--- config.mk ---
export PLATFORM = ihp-sg13g2
export DESIGN_NAME = uart_rx
export DESIGN_NICKNAME = d
export VERILOG_FILES = /design/src/rtl/uart_rx.sv
export SDC_FILE = /design/constraint.sdc
export NUM_CORES = 1
export LEC_CHECK = 0
export BUFFER_PORTS_ARGS = -buffer_cell sg13g2_buf_4
export CAP_MARGIN = 10
export CORE_ASPECT_RATIO = 1.1
export CORE_MARGIN = 20
export CORE_UTILIZATION = 30
export DETAILED_ROUTE_END_ITERATION = 7
export PLACE_DENSITY = 0.51
export SLEW_MARGIN = 0
export SYNTH_ARGS = -nofsm -noshare
export SYNTH_HDL_FRONTEND = slang
export SYNTH_SLANG_ARGS = --single-unit
--- constraint.sdc ---
create_clock -name i_clk -period 1.1 [get_ports i_clk]
set_input_delay 0 -clock i_clk [delete_from_list [all_inputs] [get_ports i_clk]]
set_output_delay 0 -clock i_clk [all_outputs]
set_load 0.005 [all_outputs]
--- src/rtl/uart_rx.sv ---
// UART receiver: 2-flop synchronized line, mid-bit sampling on i_half, ready/valid output.
// Optional parity bit between data and stop is compiled in with `define UART_RX_PARITY_EN.
module uart_rx #(
  parameter int DataBits  = 8,
  parameter bit ParityOdd = 1'b0
) (
  input  logic                i_clk,
  input  logic                i_rst_n,
  input  logic                i_rx,
  input  logic                i_half,
  output logic                o_prescaler_en,
  output logic [DataBits-1:0] o_data,
  output logic                o_valid,
  input  logic                i_ready,
  output logic                o_frame_err,
  output logic                o_parity_err,
  output logic                o_overrun,
  output logic                o_busy
);

  localparam int CntW = (DataBits > 1) ? $clog2(DataBits) : 1;

  typedef enum logic [2:0] {
    S_IDLE,
    S_START,
    S_DATA,
`ifdef UART_RX_PARITY_EN
    S_PARITY,
`endif
    S_STOP,
    S_BRK_WAIT
  } state_t;

  state_t              state, next_state;
  logic                rx_meta, rxs;
  logic [DataBits-1:0] shift;
  logic [CntW-1:0]     bit_cnt;
  logic                last_bit;
  logic                shift_en;
  logic                cnt_clr;
  logic                commit;
  logic                frame_err_set;
  logic                prescaler_en_d;
  logic                handshake;

  assign last_bit  = (bit_cnt == CntW'(DataBits - 1));
  assign handshake = o_valid & i_ready;

`ifdef UART_RX_PARITY_EN
  logic par_bad;
  logic par_err_set;
`endif

  always_ff @(posedge i_clk or negedge i_rst_n) begin
    if (!i_rst_n) state <= S_IDLE;
    else          state <= next_state;
  end

  always_comb begin
    next_state = state;
    case (state)
      S_IDLE:     if (!rxs) next_state = S_START;
      S_START:    if (i_half) next_state = rxs ? S_IDLE : S_DATA;
      S_DATA:
        if (i_half && last_bit) begin
`ifdef UART_RX_PARITY_EN
          next_state = S_PARITY;
`else
          next_state = S_STOP;
`endif
        end
`ifdef UART_RX_PARITY_EN
      S_PARITY:   if (i_half) next_state = S_STOP;
`endif
      S_STOP:     if (i_half) next_state = rxs ? S_IDLE : S_BRK_WAIT;
      S_BRK_WAIT: if (rxs) next_state = S_IDLE;
      default:    next_state = S_IDLE;
    endcase
  end

  // Strobes for the datapath; a word with a bad parity bit still waits for its stop bit.
  always_comb begin
    shift_en       = (state == S_DATA) && i_half;
    cnt_clr        = (state == S_START);
    frame_err_set  = (state == S_STOP) && i_half && !rxs;
`ifdef UART_RX_PARITY_EN
    par_err_set    = (state == S_PARITY) && i_half && (rxs != ((^shift) ^ ParityOdd));
    commit         = (state == S_STOP) && i_half && rxs && !par_bad;
`else
    commit         = (state == S_STOP) && i_half && rxs;
`endif
    prescaler_en_d = (next_state != S_IDLE) && (next_state != S_BRK_WAIT);
    o_busy         = (state != S_IDLE);
  end

  always_ff @(posedge i_clk or negedge i_rst_n) begin
    if (!i_rst_n) begin
      rx_meta        <= 1'b1;
      rxs            <= 1'b1;
      shift          <= '0;
      bit_cnt        <= '0;
      o_data         <= '0;
      o_valid        <= 1'b0;
      o_overrun      <= 1'b0;
      o_frame_err    <= 1'b0;
      o_prescaler_en <= 1'b0;
    end else begin
      rx_meta        <= i_rx;
      rxs            <= rx_meta;
      o_prescaler_en <= prescaler_en_d;
      o_frame_err    <= frame_err_set;
      o_overrun      <= commit && o_valid && !i_ready;
      if (cnt_clr) begin
        bit_cnt <= '0;
      end else if (shift_en) begin
        shift   <= {rxs, shift[DataBits-1:1]};
        bit_cnt <= bit_cnt + 1'b1;
      end
      if (commit) begin
        o_data  <= shift;
        o_valid <= 1'b1;
      end else if (handshake) begin
        o_valid <= 1'b0;
      end
    end
  end

`ifdef UART_RX_PARITY_EN
  always_ff @(posedge i_clk or negedge i_rst_n) begin
    if (!i_rst_n) begin
      par_bad      <= 1'b0;
      o_parity_err <= 1'b0;
    end else begin
      o_parity_err <= par_err_set;
      if (cnt_clr)          par_bad <= 1'b0;
      else if (par_err_set) par_bad <= 1'b1;
    end
  end
`else
  assign o_parity_err = 1'b0 & ParityOdd;
`endif

endmodule

======== After elaboration in Yosys (flattened, before gate mapping) ========
Index checks and enable logic that the tools add are counted.
Widths: inputs -> output; s select.
word-level totals
  register bits after elaboration ......... 28
  input port bits ......................... 5
  output and inout port bits .............. 14
  logic and storage cells ................. 47
operators by class
  add/sub/neg operators ................... 1
  equality and inequality tests ........... 6
  mux-type cells .......................... 12
  bitwise operators ....................... 2
  reductions and logical operators ........ 16
operator list
  kind                 count
  $mux 3               8
  $pmux 3 s5           1
  $logic_and 1x1->1    8
  $eq 3x2->1 const B   2
  $eq 3x3->1 const B   2
  $reduce_bool 3->1    2
  $reduce_bool 2->1    2
  $add 3x1->3 const B  1
  $eq 3x1->1 const B   1
  $logic_not 3->1      1
  $ne 3x3->1 const B   1
  $logic_not 1->1      2
  $mux 1               2
  $mux 2               1
  $reduce_and 2->1     1
  $and 1x1->1          1
  $not 1->1            1

======== Longest topological paths before layout ========
Gate-level depths: netlist of the first run.
  word-level depth ........................ 6
  depth in mapped cells ................... 5
  depth with buffers taken out ............ 3

======== Least setup slack after synthesis of the first run ========
No wires, ideal clock.
  path type ............................... register to register
  start point ............................. register state[0]
  end point ............................... register o_data[7]
  setup time .............................. 0.122 ns
  data arrival time ....................... 0.745 ns
  data required time ...................... 0.978 ns
  slack ................................... 0.233 ns
  cell stages (with the launch flop) ...... 6
  path buffers ............................ 2
  clock period less this slack ............ 0.867 ns
  path through ............................ dfrbpq_1 > buf_16 > inv_4 > nor4_2 > buf_8 > mux2_1
between the ends
  word-level cells in the longest chain between the ends .. 3
RTL lines
  item                            line  RTL
  from (decl)                     34    state_t state, next_state;
  from (signal assigned)          56    else state <= next_state;
  $eq 3x2->1                      90    commit = (state == S_STOP) && i_half && rxs;
  $logic_and 1x1->1 (2 in a row)  90
  to (signal assigned)            120   o_data <= shift;
  to (decl)                       12    output logic [DataBits-1:0] o_data,
Every way passes these cells.
A chain may end at the register's enable or synchronous reset.

======== Worst setup path in the final report of the first run ========
  start point ............................. register state[1]
  end point ............................... register o_data[5]
The elaborated chain is that of the path after synthesis.

==> results.md, run 1 <==
* Status: finished clean
* Reg clk slew, reported paths at 0.05 ns
* Well Taps at 0
* Slew of the pin with the lowest slew margin at 0.2194 ns
* Violation count after the first detailed-route iteration at 45
* Routability Congestion at 0.4846
* Routed WL at 3031 um
* Die Y-Extent at 130.1 um
* Syn-to-layout area delta at 12.86%
* CTS Buf Count at 5
* Max VDD drop at 4.828 mV
* Die W at 121.9 um
* Post-CTS sizing at 0
* Crit path kind: flip-flop to flip-flop
* Final Skew at 0.003164 ns
* Final HPWL DP at 2325 um
* CP endpoint kind: flip-flop
* Core area at 7094 um2
* Synth area leaders: dfrbpq_1, mux2_1, buf_16
* Min cycle time layout at 0.9898 ns
* Largest net degree at the start of global routing at 9
* Max Slew Vio Count at 0
* Simple-Gate Fraction of Synth Area at 0.1155
* CP Data Arrival Time at 1.07 ns
* PwrDens at 1111 nW/um2
* Number of distinct library cells after synthesis at 25
* Post-route insts no fill at 120
* Antenna violations before repair at 0
* Fill count at 458
* Max Cap Violations at 0
* Post-DRT Antenna Nets at 0
* Main combinational cell family by area after synthesis: multiplexers
* I/O pins at 19
* Nets@finish at 127
* Max-fanout violation count at 0
* Peak Freq at 1010 MHz
* Synth area leader: dfrbpq_1
* Yosys warning total at 1
* Syn avg cell area at 23.82 um2
* Mapped Cells at 93
* Hold Slack at 0.01177 ns
* First-pass GRT wire length at 4917 um
* Worst slew margin at 0.9125
* GRT Util Overall at 0.02810
* Row Count at 23
* CTS Sinks at 28
* Setup TNS at 0 ns
* Wire length per cell at 25.26 um
* Complex-gate fraction of the synthesized area at 0.04665
* Synthesized area at 2215 um2
* Seq cells post-synth at 28
* Register area share after synthesis at 0.6192
* Diode count at 0
* Layout cell share with drive strength beyond 1 at 0.2250
* Vias in the first global route at 778
* Setup violators final at 0
* Crit path required time at 1.18 ns
* Total gr overflow at 0
* Hold/Removal Path Class: input pin to async pin
* Critical path peak fanout at 8
* Post-synthesis xor/xnor area fraction at 0
* Final Hold Fails at 0
* Crit path launch type: flip-flop
* Unrepaired setup endpoints after global routing: false
* DRC Markers at 0
* CTS tree: done
* Die area at 15870 um2
* Post-CTS Setup Bufs at 0
* Worst-Skew Late Latency at 0.19 ns
* Tcrit/Tclk final at 0.8998
* Root buf cell: buf_4
* Register area at 1372 um2
* Cell Count Post-Placement at 112
* TritonRoute pass-1 iters at 4
* Top cell type's share of synthesized area at 0.6192
* Port-buffer cells at 17
* Via-to-Cell Ratio at 6.017
* Initial Util at 0.3123
* CTS HTree Levels at 2
* Area of the multi-input gates at 667.7 um2
* Synth Net Count at 98
* Post-synthesis mux area share at 0.1392
* Clock buffer depth at 2
* Leak Pwr at 300.9 nW
* Vias at 722
[cell families (layout without fill, tap and decap cells)]
group / Yosys count / count (layout)
AO/OA/AOI/OAI: 11 / 11
buffers and inverters: 10 / 37
flip-flops: 28 / 28
multiplexers: 17 / 17
other: 1 / 1
AND/OR/NAND/NOR: 26 / 26
[cells in the final DEF, fill, tap and decap left out, drive strengths merged, types with 2 or more instances in the layout]
cell type and instances:
buf 29, dfrbpq 28, mux2 17, nor2b 7, o21ai 5, inv 5
a21oi 4, and2 3, dlygate4sd3 3, nor2 3, nand2 3, nand3 2
nand4 2, a22oi 2, or2 2
[layer usage]
metal   wire length (um)  up-vias  GRT usage  part of all wire
Metal3              1314        6    0.04530              0.43
Metal4                43        0          0             0.014
Metal1                 -      390          -                 -
Metal2              1673      326    0.06919              0.55
Metal5                 0        -          0                 0
[synthesized netlist by cell type, drive strengths merged]
| cell type | number |
|---|---|
| or2 | 2 |
| a21oi | 4 |
| inv | 5 |
| nor2 | 3 |
| nor4 | 1 |
| tielo | 1 |
| nand4 | 2 |
| dfrbpq | 28 |
| nand3 | 2 |
| nor3 | 1 |
| nand3b | 1 |
| buf | 5 |
| nand2 | 3 |
| a22oi | 2 |
| and3 | 1 |
| and2 | 3 |
| o21ai | 5 |
| mux2 | 17 |
| nor2b | 7 |
[layout make-up]
| type | count | share of cell area |
|---|---|---|
| Timing Repair Buffer | 27 | 0.1393 |
| Clock buffer | 5 | 0.02903 |
| Multi-Input combinational cell | 54 | 0.2671 |
| Tie cell | 1 | 0.002903 |
| Inverter | 5 | 0.01306 |
| Sequential cell | 28 | 0.5486 |
[repair_timing]
action,in CTS,in global routing
hold endpoints to repair,3,0
endpoints found under the setup margin,0,0
hold buffers,3,0
[per-stage QoR]
| stage | worst slack, ns | total power [mW] | instance area (um2) | util |
|---|---|---|---|---|
| 3_3_place_gp | 0.1326 | 2.430 | 2379 | 0.3353 |
| 4_1_cts | 0.09242 | 2.812 | 2500 | 0.3524 |
| 6_report | 0.1102 | 2.778 | 2500 | 0.3524 |
| 2_1_floorplan | 0.2333 | 2.272 | 2215 | - |
| 5_1_grt | 0.01469 | 2.905 | 2500 | 0.3524 |
| 3_5_place_dp | 0.1138 | 2.438 | 2379 | 0.3353 |
[power by group]
part	total (mW)	internal, mW	switching (mW)
Sequential	1.88	1.74	0.136
Combinational	0.531	0.319	0.212
Clock	0.367	0.168	0.198
[sequential cells by signal (all words and copies together) (netlist names)]
| signal | count |
|---|---|
| o_overrun | 1 |
| rx_meta | 1 |
| bit_cnt | 3 |
| state | 3 |
| shift | 8 |
| rxs | 1 |
| o_frame_err | 1 |
| o_prescaler_en | 1 |
| o_data | 8 |
| o_valid | 1 |
[worst max-delay path, stage by stage (launching register included)]
cell and delay, ns:
dfrbpq_1 0.24, nand2_1 0.13, nor4_2 0.14, buf_2 0.18
mux2_1 0.18
[final timing paths]
check / end / cells after the start / slack (ns) / start
min in group i_clk: rxs$_DFF_PN1_ / 0 / 0.20 / rx_meta$_DFF_PN1_
max in group asynchronous: o_data[3]$_DFFE_PN0P_ / 2 / 0.80 / i_rst_n
worst max-delay path: o_data[5]$_DFFE_PN0P_ / 4 / 0.11 / state[1]$_DFF_PN0_
worst min-delay path: bit_cnt[1]$_DFFE_PN0P_ / 1 / 0.01 / i_rst_n
worst max register to register: o_data[5]$_DFFE_PN0P_ / 4 / 0.11 / state[1]$_DFF_PN0_
worst min register to register: rxs$_DFF_PN1_ / 0 / 0.20 / rx_meta$_DFF_PN1_
(Power assumes the default switching activity.)
==> run 2, diff against run 1 <==
- CTS_CLUSTER_DIAMETER: default -> 200
- MAX_ROUTING_LAYER: default -> Metal4
==> results.md, run 2 (synthesized netlist as in run 1, its figures left out) <==
* Nets@finish at 127 (unchanged)
* Reg clk slew, reported paths at 0.05 ns (about the same)
* Via-to-Cell Ratio at 6.050 (+0.55%)
* Wire length per cell at 25.18 um (-0.30%)
* Tcrit/Tclk final at 0.8940 (-0.005752)
* Register area at 1372 um2 (unchanged)
* CP endpoint kind: flip-flop
* Unrepaired setup endpoints after global routing: false
* GRT Util Overall at 0.03851 (+0.01040)
* Max Slew Vio Count at 0 (unchanged)
* Well Taps at 0 (unchanged)
* Status: finished clean
* Critical path peak fanout at 8 (unchanged)
* Total gr overflow at 0 (unchanged)
* Slowest cell on crit path: dfrbpq_1
* Crit path launch type: flip-flop
* Hold/Removal Path Class: input pin to async pin
* Crit path kind: flip-flop to flip-flop
* Largest delay share family, worst path: simple AND/OR/NAND/NOR gates
* Diode count at 0 (unchanged)
* Routed WL at 3022 um (-0.30%)
* Cells on worst reg2reg path at 4 (unchanged)
* Vias in the first global route at 787 (+1.2%)
* Setup violators final at 0 (unchanged)
* Die Y-Extent at 130.1 um (unchanged)
* Vias at 726 (+0.55%)
* Worst-Skew Late Latency at 0.19 ns (about the same)
* I/O pins at 19 (unchanged)
* CP Data Arrival Time at 1.06 ns (about the same)
* Clock buffer depth at 2 (unchanged)
* CTS Buf Count at 5 (unchanged)
* Die W at 121.9 um (unchanged)
* Post-route insts no fill at 120 (unchanged)
* R2R setup slack at 0.12 ns (about the same)
* Max Cap Violations at 0 (unchanged)
* Area of the multi-input gates at 667.7 um2 (unchanged)
* Setup TNS at 0 ns (unchanged)
* Syn-to-layout area delta at 12.86% (unchanged)
* TritonRoute pass-1 iters at 4 (unchanged)
* CTS tree: done
* Initial Util at 0.3123 (unchanged)
* Max-fanout violation count at 0 (unchanged)
* Peak Freq at 1017 MHz (+0.64%)
* Final Hold Fails at 0 (unchanged)
* Most frequent cells in the layout: dfrbpq_1, buf_4, mux2_1, nor2b_1, buf_1
* Layout cell share with drive strength beyond 1 at 0.2250 (unchanged)
* CTS Sinks at 28 (unchanged)
* Violation count after the first detailed-route iteration at 53 (+18%)
* Cell Count Post-Placement at 112 (unchanged)
* Post-CTS sizing at 0 (unchanged)
* Post-CTS Setup Bufs at 0 (unchanged)
* DRC Markers at 0 (unchanged)
* Commonest non-fill, non-tap cell in the layout: dfrbpq_1
* Antenna violations before repair at 0 (unchanged)
* Largest regs: o_data: 8 flops, shift: 8 flops
* Core area at 7094 um2 (unchanged)
* Post-DRT Antenna Nets at 0 (unchanged)
* Die area at 15870 um2 (unchanged)
* Worst slew margin at 0.9124 (about the same)
* Max VDD drop at 4.829 mV (about the same)
* Leak Pwr at 300.9 nW (unchanged)
* Final HPWL DP at 2325 um (unchanged)
* Root buf cell: buf_4
* Final Skew at 0.003293 ns (+0.0001294 ns)
* CTS HTree Levels at 2 (unchanged)
* Row Count at 23 (unchanged)
* PwrDens at 1112 nW/um2 (about the same)
* Routability Congestion at 0.5959 (+23%)
* First-pass GRT wire length at 4917 um (unchanged)
* Min cycle time layout at 0.9835 ns (-0.006327 ns)
* Critical path depth in cells at 4 (unchanged)
* Largest net degree at the start of global routing at 9 (unchanged)
* CP Buf/Inv Count at 1 (unchanged)
* Crit path required time at 1.18 ns (about the same)
* Slew of the pin with the lowest slew margin at 0.2197 ns (+0.0003042 ns)
* Worst path max stage delay at 0.24 ns (about the same)
* Fill count at 458 (unchanged)
* Port-buffer cells at 17 (unchanged)
* Crit path cell chain: nand2_1 -> nor4_2 -> buf_2 -> mux2_1
## run 2: cell counts in the layout (fill, tap and decap cells not counted)
No cell type changed its count.
## run 2: area by class of cell
| type | count | area share |
|---|---|---|
| inverter | 5 | 0.01306 |
| tie | 1 | 0.002903 |
| clock buffer | 5 | 0.02903 |
| sequential | 28 | 0.5486 |
| timing repair buffer | 27 | 0.1393 |
| multi-input combinational | 54 | 0.2671 |
## run 2: report_power, final
group          switching [mW]  internal (mW)
logic                   0.212          0.319
registers               0.135           1.74
clock network           0.200          0.168
total                   0.547           2.23
## run 2: metal layers
| layer | vias to the layer above | wire length, um | track usage |
|---|---|---|---|
| Metal5 | - | 0 | - |
| Metal4 | 0 | 48 | 0 |
| Metal3 | 12 | 1323 | 0.04506 |
| Metal2 | 323 | 1651 | 0.06891 |
| Metal1 | 391 | - | - |
## run 2: path summary, 6_finish.rpt
check / to / start
worst max-delay path: o_data[5]$_DFFE_PN0P_ / state[1]$_DFF_PN0_
worst min register to register: rxs$_DFF_PN1_ / rx_meta$_DFF_PN1_
min in group i_clk: rxs$_DFF_PN1_ / rx_meta$_DFF_PN1_
worst max register to register: o_data[5]$_DFFE_PN0P_ / state[1]$_DFF_PN0_
max in group asynchronous: o_data[3]$_DFFE_PN0P_ / i_rst_n
worst min-delay path: bit_cnt[1]$_DFFE_PN0P_ / i_rst_n
## run 2: stage by stage
stage	hold slack, ns	worst slack (ns)	area [um2]	util	total power [mW]
after floorplan	0.05084	0.2333	2215	-	2.272
after global placement	0.1233	0.1326	2379	0.3353	2.430
after detailed placement	0.1229	0.1138	2379	0.3353	2.438
after CTS	0.008887	0.09242	2500	0.3524	2.812
after global routing	0.002225	0.01469	2500	0.3524	2.905
final	0.01172	0.1165	2500	0.3524	2.779
## run 2: worst register-to-register path: cells and delay by family (launching register included)
kind,cells,stage delay [ns]
and+or+nand+nor,2,0.27
muxes,1,0.18
DFF,1,0.24
buffers and inverters,1,0.18
## run 2: what timing repair did
| item | 4_1_cts | 5_1_grt |
|---|---|---|
| setup endpoints to repair | 0 | 0 |
| hold buffers | 3 | 0 |
| endpoints found under the hold margin | 3 | 0 |
==> run 3, diff against run 2 <==
- CAP_MARGIN: 10 -> 0
- PLACE_DENSITY: 0.51 -> 0.59
==> results.md, run 3 (synthesized netlist as in run 1, its figures left out) <==
* DRC Markers at 0 (unchanged)
* GRT Util Overall at 0.03886 (+0.0003549)
* Unrepaired setup endpoints after global routing: false
* Leak Pwr at 299.1 nW (-0.59%)
* Commonest non-fill, non-tap cell in the layout: dfrbpq_1
* Initial Util at 0.3123 (unchanged)
* Worst Hold End: rxs$_DFF_PN1_
* Die area at 15870 um2 (unchanged)
* Post-route insts no fill at 121 (+0.83%)
* Max-fanout violation count at 0 (unchanged)
* Post-CTS sizing at 0 (unchanged)
* Post-DRT Antenna Nets at 0 (unchanged)
* Diode count at 0 (unchanged)
* Worst slew margin at 0.9121 (about the same)
* Violation count after the first detailed-route iteration at 52 (-1.9%)
* Status: finished clean
* Total gr overflow at 0 (unchanged)
* Hold-critical path depth at 0
* Crit path launch type: flip-flop
* Row Count at 23 (unchanged)
* Die W at 121.9 um (unchanged)
* Final Hold Fails at 0 (unchanged)
* First-pass GRT wire length at 4874 um (-0.87%)
* Worst path max stage delay at 0.24 ns (about the same)
* Crit path kind: flip-flop to flip-flop
* Hold/Removal Path Class: flip-flop to flip-flop
* Largest net degree at the start of global routing at 9 (unchanged)
* CP Data Arrival Time at 1.05 ns (about the same)
* Via-to-Cell Ratio at 6.058 (+0.13%)
* Clock buffer depth at 2 (unchanged)
* Well Taps at 0 (unchanged)
* Worst-Skew Late Latency at 0.19 ns (about the same)
* Slowest cell on crit path: dfrbpq_1
* Peak Freq at 1031 MHz (+1.4%)
* Antenna violations before repair at 0 (unchanged)
* Syn-to-layout area delta at 14.25%
* Vias in the first global route at 796 (+1.1%)
* Final HPWL DP at 2366 um (+1.8%)
* Max VDD drop at 5.008 mV (+3.7%)
* CP Buf/Inv Count at 1 (unchanged)
* Cells on worst reg2reg path at 4 (unchanged)
* Hold Slack at 0.1986 ns (+0.1868 ns)
* Root buf cell: buf_4
* Worst flop-to-flop path endpoint: o_data[4]$_DFFE_PN0P_
* Min cycle time layout at 0.9697 ns (-0.01372 ns)
* I/O pins at 19 (unchanged)
* CTS Buf Count at 5 (unchanged)
* Port-buffer cells at 17 (unchanged)
* R2R setup slack at 0.13 ns (about the same)
* Hold_sp: rx_meta$_DFF_PN1_
* Worst r2r src: state[1]$_DFF_PN0_
* PwrDens at 1100 nW/um2 (-1.0%)
* Vias at 733 (+0.96%)
* Crit path from: state[1]$_DFF_PN0_
* Final Cell Area at 2531 um2 (+1.2%)
* Final Skew at 0.004515 ns (+0.001222 ns)
* Largest delay share family, worst path: simple AND/OR/NAND/NOR gates
* Crit path cell chain: nand2_1 -> nor4_2 -> buf_8 -> mux2_1
* Layout cell share with drive strength beyond 1 at 0.2231 (-0.001860)
* Core area at 7094 um2 (unchanged)
* Nets@finish at 128 (+0.79%)
* Crit path required time at 1.18 ns (about the same)
* TritonRoute pass-1 iters at 4 (unchanged)
* Slew of the pin with the lowest slew margin at 0.2203 ns (+0.0005782 ns)
* Setup TNS at 0 ns (unchanged)
* Wire length per cell at 25.19 um (about the same)
* Tcrit/Tclk final at 0.8816 (-0.01247)
* Setup violators final at 0 (unchanged)
* Cell Count Post-Placement at 112 (unchanged)
* Routed WL at 3048 um (+0.86%)
* Max Slew Vio Count at 0 (unchanged)
* Placed cell areas at 2393 um2 (+0.61%)
* Die Y-Extent at 130.1 um (unchanged)
* Most frequent cells in the layout: dfrbpq_1, buf_4, mux2_1, nor2b_1, buf_1
* CTS Sinks at 28 (unchanged)
* CTS tree: done
* CP endpoint kind: flip-flop
* CTS HTree Levels at 2 (unchanged)
* Max Cap Violations at 0 (unchanged)
* Critical path peak fanout at 8 (unchanged)
* Reg clk slew, reported paths at 0.05 ns (about the same)
* Routability Congestion at 0.5815 (-2.4%)
* Largest regs: o_data: 8 flops, shift: 8 flops
## run 3: cell types whose count changed in the layout (fill, tap and decap cells not counted), sizes merged
cell         previous run  this run
dlygate4sd3             3         4
## run 3: how the worst max path moves through the flow
stage	to	slack [ns]	cells after the start
2_1_floorplan	o_data[7]$_DFFE_PN0P_	0.23	5
3_3_place_gp	o_data[5]$_DFFE_PN0P_	0.18	4
3_5_place_dp	o_data[4]$_DFFE_PN0P_	0.15	4
4_1_cts	o_overrun$_DFF_PN0_	0.13	5
5_1_grt	o_overrun$_DFF_PN0_	0.07	5
6_report	o_data[4]$_DFFE_PN0P_	0.13	4
## run 3: cell type report
class | instances | area [um2]
multi-input cells | 54 | 667.7
fillers | 451 | 4563
clock buffers | 5 | 72.58
tie cells | 1 | 7.258
repair buffers | 28 | 379.2
inverters | 5 | 32.66
flip-flops and latches | 28 | 1372
## run 3: metal layers
layer   track usage  routed length, um
Metal2      0.06517               1565
Metal3      0.04901               1463
Metal4            0                 19
Metal5            -                  0
## run 3: per-stage QoR
step | total power, mW | util | worst slack (ns)
after floorplan | 2.272 | - | 0.2333
after global placement | 2.433 | 0.3373 | 0.1815
after global routing | 2.918 | 0.3568 | 0.06913
after CTS | 2.813 | 0.3545 | 0.1280
final | 2.784 | 0.3568 | 0.1303
after detailed placement | 2.449 | 0.3373 | 0.1459
## run 3: power breakdown
group	switching, mW	internal [mW]
clock	0.194	0.168
combinational	0.223	0.325
sequential	0.129	1.74
total	0.546	2.24
## run 3: what timing repair did
item | 4_1_cts | 5_1_grt
setup endpoints to repair | 0 | 0
hold buffers | 3 | 1
hold endpoints to repair | 3 | 4
setup buffers | 0 | 0
